**config.mk**
```make
export PLATFORM = asap7
export DESIGN_NAME = irq_ctrl
export DESIGN_NICKNAME = d
export VERILOG_FILES = /design/src/rtl/irq_ctrl.sv
export SDC_FILE = /design/constraint.sdc
export NUM_CORES = 1
export LEC_CHECK = 0
export BUFFER_PORTS_ARGS = -buffer_cell BUFx2_ASAP7_75t_R
export CAP_MARGIN = 20
export CORE_MARGIN = 1
export CORE_UTILIZATION = 30
export CORNER = WC
export DETAILED_ROUTE_END_ITERATION = 10
export PLACE_DENSITY = 0.63
export SYNTH_ARGS = -nofsm -noshare
export SYNTH_HDL_FRONTEND = slang
export SYNTH_SLANG_ARGS = --single-unit
```
**constraint.sdc**
```tcl
# times in ps, capacitances in fF
create_clock -name clk -period 460 [get_ports clk]
set_clock_uncertainty 20 [all_clocks]
set_input_delay 92 -clock clk [delete_from_list [all_inputs] [get_ports clk]]
set_output_delay 92 -clock clk [all_outputs]
set_load 2 [all_outputs]
```
**src/rtl/irq_ctrl.sv**
```systemverilog
// Edge-triggered interrupt controller: per-channel edge detect with polarity select,
// sticky pending/overrun latches, fixed-priority grant held through an irq/ack handshake.
module irq_ctrl #(
  parameter int N    = 8,
  parameter int ID_W = 3
) (
  input  logic            clk,
  input  logic            resetn,
  input  logic [N-1:0]    src,
  input  logic [N-1:0]    pol,
  input  logic [N-1:0]    mask,
  input  logic            clr_all,
  input  logic            irq_ack,
  output logic            irq,
  output logic [ID_W-1:0] irq_id,
  output logic [N-1:0]    pending,
  output logic [N-1:0]    overrun
);

  typedef enum logic {S_IDLE, S_REQ} state_t;

  state_t          state_q;
  logic            irq_q;
  logic [ID_W-1:0] irq_id_q;
  logic [N-1:0]    src_q;
  logic [N-1:0]    pending_q, pending_d;
  logic [N-1:0]    overrun_q, overrun_d;
  logic [N-1:0]    edge_det;
  logic [N-1:0]    ack_clr;
  logic [N-1:0]    req;
  logic [ID_W-1:0] grant_id;
  logic            ack_go;

  // A clr_all in the ack cycle takes over the whole clear, so the ack itself is dropped.
  assign ack_go = (state_q == S_REQ) && irq_ack && !clr_all;
  assign req    = pending_q & mask;

  for (genvar gi = 0; gi < N; gi++) begin : g_chan
    assign edge_det[gi] = pol[gi] ? (src[gi] & ~src_q[gi]) : (~src[gi] & src_q[gi]);
    assign ack_clr[gi]  = ack_go && (irq_id_q == ID_W'(gi));
  end

  always_comb begin
    grant_id = '0;
    for (int i = N - 1; i >= 0; i--) begin
      if (req[i]) grant_id = ID_W'(i);
    end
  end

  // Set beats ack-clear so an edge landing in the ack cycle re-pends the channel.
  always_comb begin
    if (clr_all) begin
      pending_d = '0;
      overrun_d = '0;
    end else begin
      pending_d = (pending_q & ~ack_clr) | edge_det;
      overrun_d = overrun_q | (edge_det & pending_q & ~ack_clr);
    end
  end

  always_ff @(posedge clk or negedge resetn) begin
    if (!resetn) begin
      src_q     <= '0;
      pending_q <= '0;
      overrun_q <= '0;
    end else begin
      src_q     <= src;
      pending_q <= pending_d;
      overrun_q <= overrun_d;
    end
  end

  always_ff @(posedge clk or negedge resetn) begin
    if (!resetn) begin
      state_q  <= S_IDLE;
      irq_q    <= 1'b0;
      irq_id_q <= '0;
    end else begin
      case (state_q)
        S_IDLE: begin
          if ((req != '0) && !clr_all) begin
            state_q  <= S_REQ;
            irq_q    <= 1'b1;
            irq_id_q <= grant_id;
          end
        end
        S_REQ: begin
          if (clr_all || irq_ack) begin
            state_q <= S_IDLE;
            irq_q   <= 1'b0;
          end
        end
        default: begin
          state_q <= S_IDLE;
          irq_q   <= 1'b0;
        end
      endcase
    end
  end

  assign irq     = irq_q;
  assign irq_id  = irq_id_q;
  assign pending = pending_q;
  assign overrun = overrun_q;

endmodule

```
==> results of run 1 <==
cells by family (layout without fill, tap and decap cells):
kind of cell	count (synthesis)	after routing	share of synthesized area, %
DFF	29	29	51.4
AOI/OAI and AO/OA	41	41	20.8
other	1	29	0.204
buffers and inverters	34	95	8.31
and+or+nand+nor	47	47	19.3
layout make-up:
| type | count | area (um^2) |
|---|---|---|
| timing repair buffer | 56 | 4.08 |
| tap | 60 | 1.75 |
| fill | 388 | 38.7 |
| clock buffer | 8 | 0.846 |
| multi-input combinational | 88 | 8.59 |
| inverter | 31 | 1.53 |
| sequential | 29 | 11.0 |
| tie | 29 | 1.27 |
layout by cell type, fill, tap and decap left out:
master,synthesis,routed
NOR2x1,10,10
TIEHIx1,1,29
INVx1,23,23
DFFASRHQNx1,29,29
OR4x1,1,1
AO22x1,2,2
AOI21x1,9,9
OAI21x1,1,1
OA21x2,10,10
NAND2x1,5,5
AOI22x1,1,1
BUFx10,0,2
BUFx2,1,62
AND3x1,10,10
AO21x1,11,11
INVx3,4,4
AND2x2,13,13
AO22x2,3,3
OR3x1,8,8
INVx2,4,4
AO32x1,4,4
worst paths after layout:
check                                            from                    end  slack [ps]  cells past startpoint
worst max-delay path            irq_id[0]$_DFFE_PN0P_              irq_id[0]          75                      2
worst min-delay path                          clr_all   pending[3]$_DFF_PN0_          15                      2
worst max register to register   pending[4]$_DFF_PN0_  irq_id[0]$_DFFE_PN0P_          98                      5
worst min register to register  irq_id[1]$_DFFE_PN0P_  irq_id[1]$_DFFE_PN0P_          76                      1
max in group asynchronous                      resetn     src_q[0]$_DFF_PN0_         344                      1
min in group asynchronous                      resetn     src_q[4]$_DFF_PN0_          23                      1
worst reg2reg max path: cells and delay by family, from the launching register on:
kind	cells	stage delay [ps]
flip-flops	1	110
AND/OR/NAND/NOR	2	105
AO/OA/AOI/OAI	2	81
buffers and inverters	1	20
stage by stage:
step,hold slack [ps],util (%)
3_3_place_gp,75.7,40.8
5_1_grt,9.36,42.9
4_1_cts,11.7,42.9
2_1_floorplan,43.8,-
3_5_place_dp,75.7,40.8
6_report,14.7,42.9
layer usage:
layer  vias to the layer above  wire length, um  global-route usage [%]
M7                           -                0                       0
M1                         642                -                       -
M3                          93              195                    9.60
M5                           0               26                    2.18
M2                         841              166                    10.9
M4                          29               42                    2.35
M6                           0                0                       0
flip-flops by register name, indices dropped and copies added (netlist names):
| signal | cells |
|---|---|
| overrun | 8 |
| pending | 8 |
| src_q | 8 |
| irq_id | 3 |
| irq | 1 |
| state_q | 1 |
timing repair:
item | CTS | global route
hold buffers | 8 | 0
endpoints found under the hold margin | 8 | 0
gates resized for setup | 0 | 0
report_power, final:
part | leakage (uW) | switching (uW) | internal (uW) | total, uW
registers | 0.0639 | 5.80 | 50.9 | 56.7
clock network | 0.0141 | 20.1 | 24.5 | 44.6
logic | 0.199 | 22.2 | 20.6 | 43.1
==> results.md, run 1 <==
* Outcome: complete, no violations
* RSZ-0062 raised after global routing: false
* Via Count at 1605
* Placed insts at 285
* IO Port Bufs at 47
* Post-synth top cells: 29 x DFFASRHQNx1, 23 x INVx1, 13 x AND2x2
* Core ar. at 67.8 um^2
* Row cnt at 30
* Critical path startpoint category: register
* Cells after Synth at 152
* Mean Syn Cell Area at 0.141 um^2
* DR iter-0 viols at 20
* First-pass GRT wire length at 702 um
* Final setup vio count at 0
* Fin Setup TNS at 0 ps
* Post-synth top area share at about half
* Area contributors post-synth: DFFASRHQNx1 51%, AND2x2 5.3%, AOI21x1 4.9%, OA21x2 4.8%, INVx1 4.7%
* Distinct cells, synth at 21
* Yosys top cell by area: DFFASRHQNx1
* DRC Markers at 0
* CTS tree: done
* Max Clk Rate at 2600 MHz
* Worst IR drop on VDD at 0.00115 V
* Clk root buf: BUFx2
* Overflow after GRT at 0
* Power Dens Cells at 4970 nW/um^2
* Total Wirelength at 431 um
* Pre-CTS WS at 103 ps
* CP max stage cell: DFFASRHQNx1
* Top-Level Pins at 48
* P_leak at 0.277 uW
* TritonCTS Buffers at 5
* Post-CTS Setup Inserts at 0
* Slew margin rel. at between 30 and 40%
* Tcrit/Tclk final at 83.7%
* Finished Cell Area at 29.1 um^2
* Syn. warnings at 1
* GRT Total Usage at 5.09%
* CP Buf/Inv Count at 2
* Remaining antenna violation count at 0
* Die Span Y at about 10 um
* Antenna cells at 0
* Die ar. at ~110 um^2
* First-pass iteration count of the detailed router at 3
* Crit path DAT at roughly 270 ps
* Overall Power at 144 uW
* Top Family by Delay on Critical Path: flip-flops
* Share of layout cells above drive strength 1 at 40.7%
* Fin nets at between 200 and 300
* Critical path cell sequence: INVx1, BUFx2
* Bufs on Longest Clock Path at 2
* # Max-Cap Violations at 0
* Non-Filler Instances at 301
* Clk slew on worst S/H paths at approximately 46 ps
* Max Fanout on Critical Path at 4
* Clk sinks at 29
* Post-synthesis sequential area ratio at 51.4%
* Min setup slack post-route at 75.1 ps
* WL/cell at 1.43 um
* WP data required at between 300 and 400 ps
* Die width at around 10 um
* H-tree depth at 2
* Initial Util at a little under a third
* Worst Hold Class: in -> reg
* Top_reg_cell synth: DFFASRHQNx1
* Routability congestion estimate at 0.518
* Fin. max-slew vios at 0
* Vias in the first global route at 1562
* Largest net degree at the start of global routing at 30
* Placed cell areas at 27.6 um^2
* Ratio of routed vias to standard cells at about 5.3
* Most frequent cell after synthesis: DFFASRHQNx1
* Ys async rst share at 100%
* Worst slew pin tran at a little under 200 ps
* Worst skew pair latency at 75 ps
* Layout area overhead at 35.8%
* Yosys reg bits at 29
* Worst path max stage delay at 120 ps
* Endpoints failing hold at 0
* Crit path kind: reg -> out
* Worst setup EP type: output pin
* DP HPWL at approximately 350 um
* Fin crit period at 385 ps
* Post-synthesis cell area at 21.4 um^2
No activity file was read; power rests on OpenSTA's default activity.
==> run 2, diff against run 1 <==
==> constraint.sdc (replaced) <==
# times in ps, capacitances in fF
create_clock -name clk -period 370 [get_ports clk]
set_clock_uncertainty 20 [all_clocks]
set_input_delay 74 -clock clk [delete_from_list [all_inputs] [get_ports clk]]
set_output_delay 74 -clock clk [all_outputs]
set_load 2 [all_outputs]
==> results.md, run 2 (same netlist as run 1, synthesis figures left out) <==
* DRC Markers at 0
* Worst path max stage delay at around 100 ps
* RSZ-0062 raised after global routing: false
* Cts repair resizes at 0
* Min setup slack post-route at 9.32 ps
* Crit path kind: reg -> reg
* CTS tree: done
* Worst Hold Class: in -> async
* Worst skew pair latency at between 70 and 80 ps
* WL/cell at 1.43 um
* CP Launch Point: pending[0]$_DFF_PN0_
* Bufs on Longest Clock Path at 2
* CP Buf/Inv Count at 1
* Routed wl M4 at 38 um
* Flop pwr share at 37.2%
* M3 routed WL at 210 um
* # Max-Cap Violations at 0
* Fin. max-slew vios at 0
* Largest net degree at the start of global routing at 30
* TritonCTS Buffers at 5
* Tcrit/Tclk final at 97.5%
* First-pass iteration count of the detailed router at 2
* Crit path DAT at 387 ps
* Layout area overhead at 39.9%
* Top sig layer: M5
* Worst reg2reg setup slack at 9 ps
* Fin nets at 280
* Area of the multi-input gates at about 8.6 um^2
* Placed cell areas at 27.6 um^2
* Worst IR drop on VDD at 0.00191 V
* WP data required at 396 ps
* H-tree depth at 2
* Pre-CTS WS at just under 20 ps
* Clk sinks at 29
* Clock power frac at 30.3%
* Die Span Y at 10.4 um
* Filler cells at 391
* Overflow after GRT at 0
* Commonest non-fill, non-tap cell in the layout: BUFx2
* Top-Level Pins at 48
* CP max stage cell: DFFASRHQNx1
* Slew margin rel. at 36.1%
* P_leak at 0.288 uW
* DR iter-0 viols at 16
* Clk slew on worst S/H paths at 46 ps
* Hold slack at 5.55 ps
* Sw power at around 62 uW
* DP HPWL at approximately 350 um
* Endpoints failing hold at 0
* Critical path startpoint category: register
* Power Dens Cells at 6190 nW/um^2
* RR Startpoint: pending[0]$_DFF_PN0_
* Clk root buf: BUFx2
* Remaining antenna violation count at 0
* Sum of routed wire segments on M2 at about 180 um
* Net Sw Frac at about a third
* Fin crit period at 361 ps
* Finished Cell Area at 29.9 um^2
* GRT Total Usage at 5.36%
* Initial Util at 31.6%
* Ratio of routed vias to standard cells at 5.26
* Register area at 11.0 um^2
* Core ar. at 67.8 um^2
* Worst setup EP type: register
* Die width at 10.4 um
* Vias in the first global route at about 1600
* Final setup vio count at 0
* Antenna cells at 0
* Fin Setup TNS at 0 ps
* Combinational share of power at 32.5%
* Share of layout cells above drive strength 1 at 43.5%
* Row cnt at 30
* Via Count at 1646
* Worst slew pin tran at around 200 ps
* Outcome: complete, no violations
* Internal at 123 uW
* First-pass GRT wire length at 725 um
* IO Port Bufs at 47
* Most frequent cells in the layout: 74 x BUFx2, 29 x DFFASRHQNx1, 29 x TIEHIx1
* Critical path cell sequence: INVx3, AO22x2, OR4x1, NAND2x1, OA21x2
* Max Clk Rate at 2770 MHz
* Max Fanout on Critical Path at 4
* Total Wirelength at 449 um
* Post-layout util at between 40% and 50%
* Die ar. at around 110 um^2
* Routability congestion estimate at roughly 0.54
* Top Family by Delay on Critical Path: simple AND/OR/NAND/NOR gates
[run 2: layer usage]
metal / global-route usage [%] / vias to the layer above
M7: 0 / -
M6: 0 / 0
M5: 2.14 / 0
M4: 2.39 / 30
M3: 10.2 / 85
M2: 11.6 / 865
M1: - / 666
[run 2: per-stage QoR]
step | instances | total power [uW]
global placement | 285 | 125
CTS | 309 | 184
finish | 313 | 185
detailed placement | 285 | 125
global route | 313 | 193
floorplan | 180 | 108
[run 2: worst paths after layout]
path | end | cells after the start
min in group clk | state_q$_DFF_PN0_ | 3
max in group asynchronous | irq_id[0]$_DFFE_PN0P_ | 1
min | src_q[4]$_DFF_PN0_ | 1
max | irq_id[0]$_DFFE_PN0P_ | 5
min reg2reg | irq_id[1]$_DFFE_PN0P_ | 1
max reg2reg | irq_id[0]$_DFFE_PN0P_ | 5
[run 2: timing repair]
item / in CTS / in global routing
pin swaps: 0 / 0
hold buffers: 15 / 1
endpoints found under the hold margin: 8 / 1
setup endpoints to repair: 1 / 1
setup buffers: 1 / 3
[run 2: power groups by stage]
stage,Sequential (uW),Combinational (uW),Clock (uW)
3_5_place_dp,72.2,53.0,0
2_1_floorplan,71.0,37.3,0
3_3_place_gp,71.9,53.0,0
5_1_grt,69.5,63.8,59.8
6_report,68.9,60.3,56.1
4_1_cts,69.5,57.3,57.4
[run 2: cell type report]
class / instances / share of cell area, %
flip-flops and latches: 29 / 36.7
tie cells: 29 / 4.24
inverters: 31 / 5.11
multi-input cells: 88 / 28.7
clock buffers: 8 / 2.83
well taps: 60 / 5.85
repair buffers: 68 / 16.6
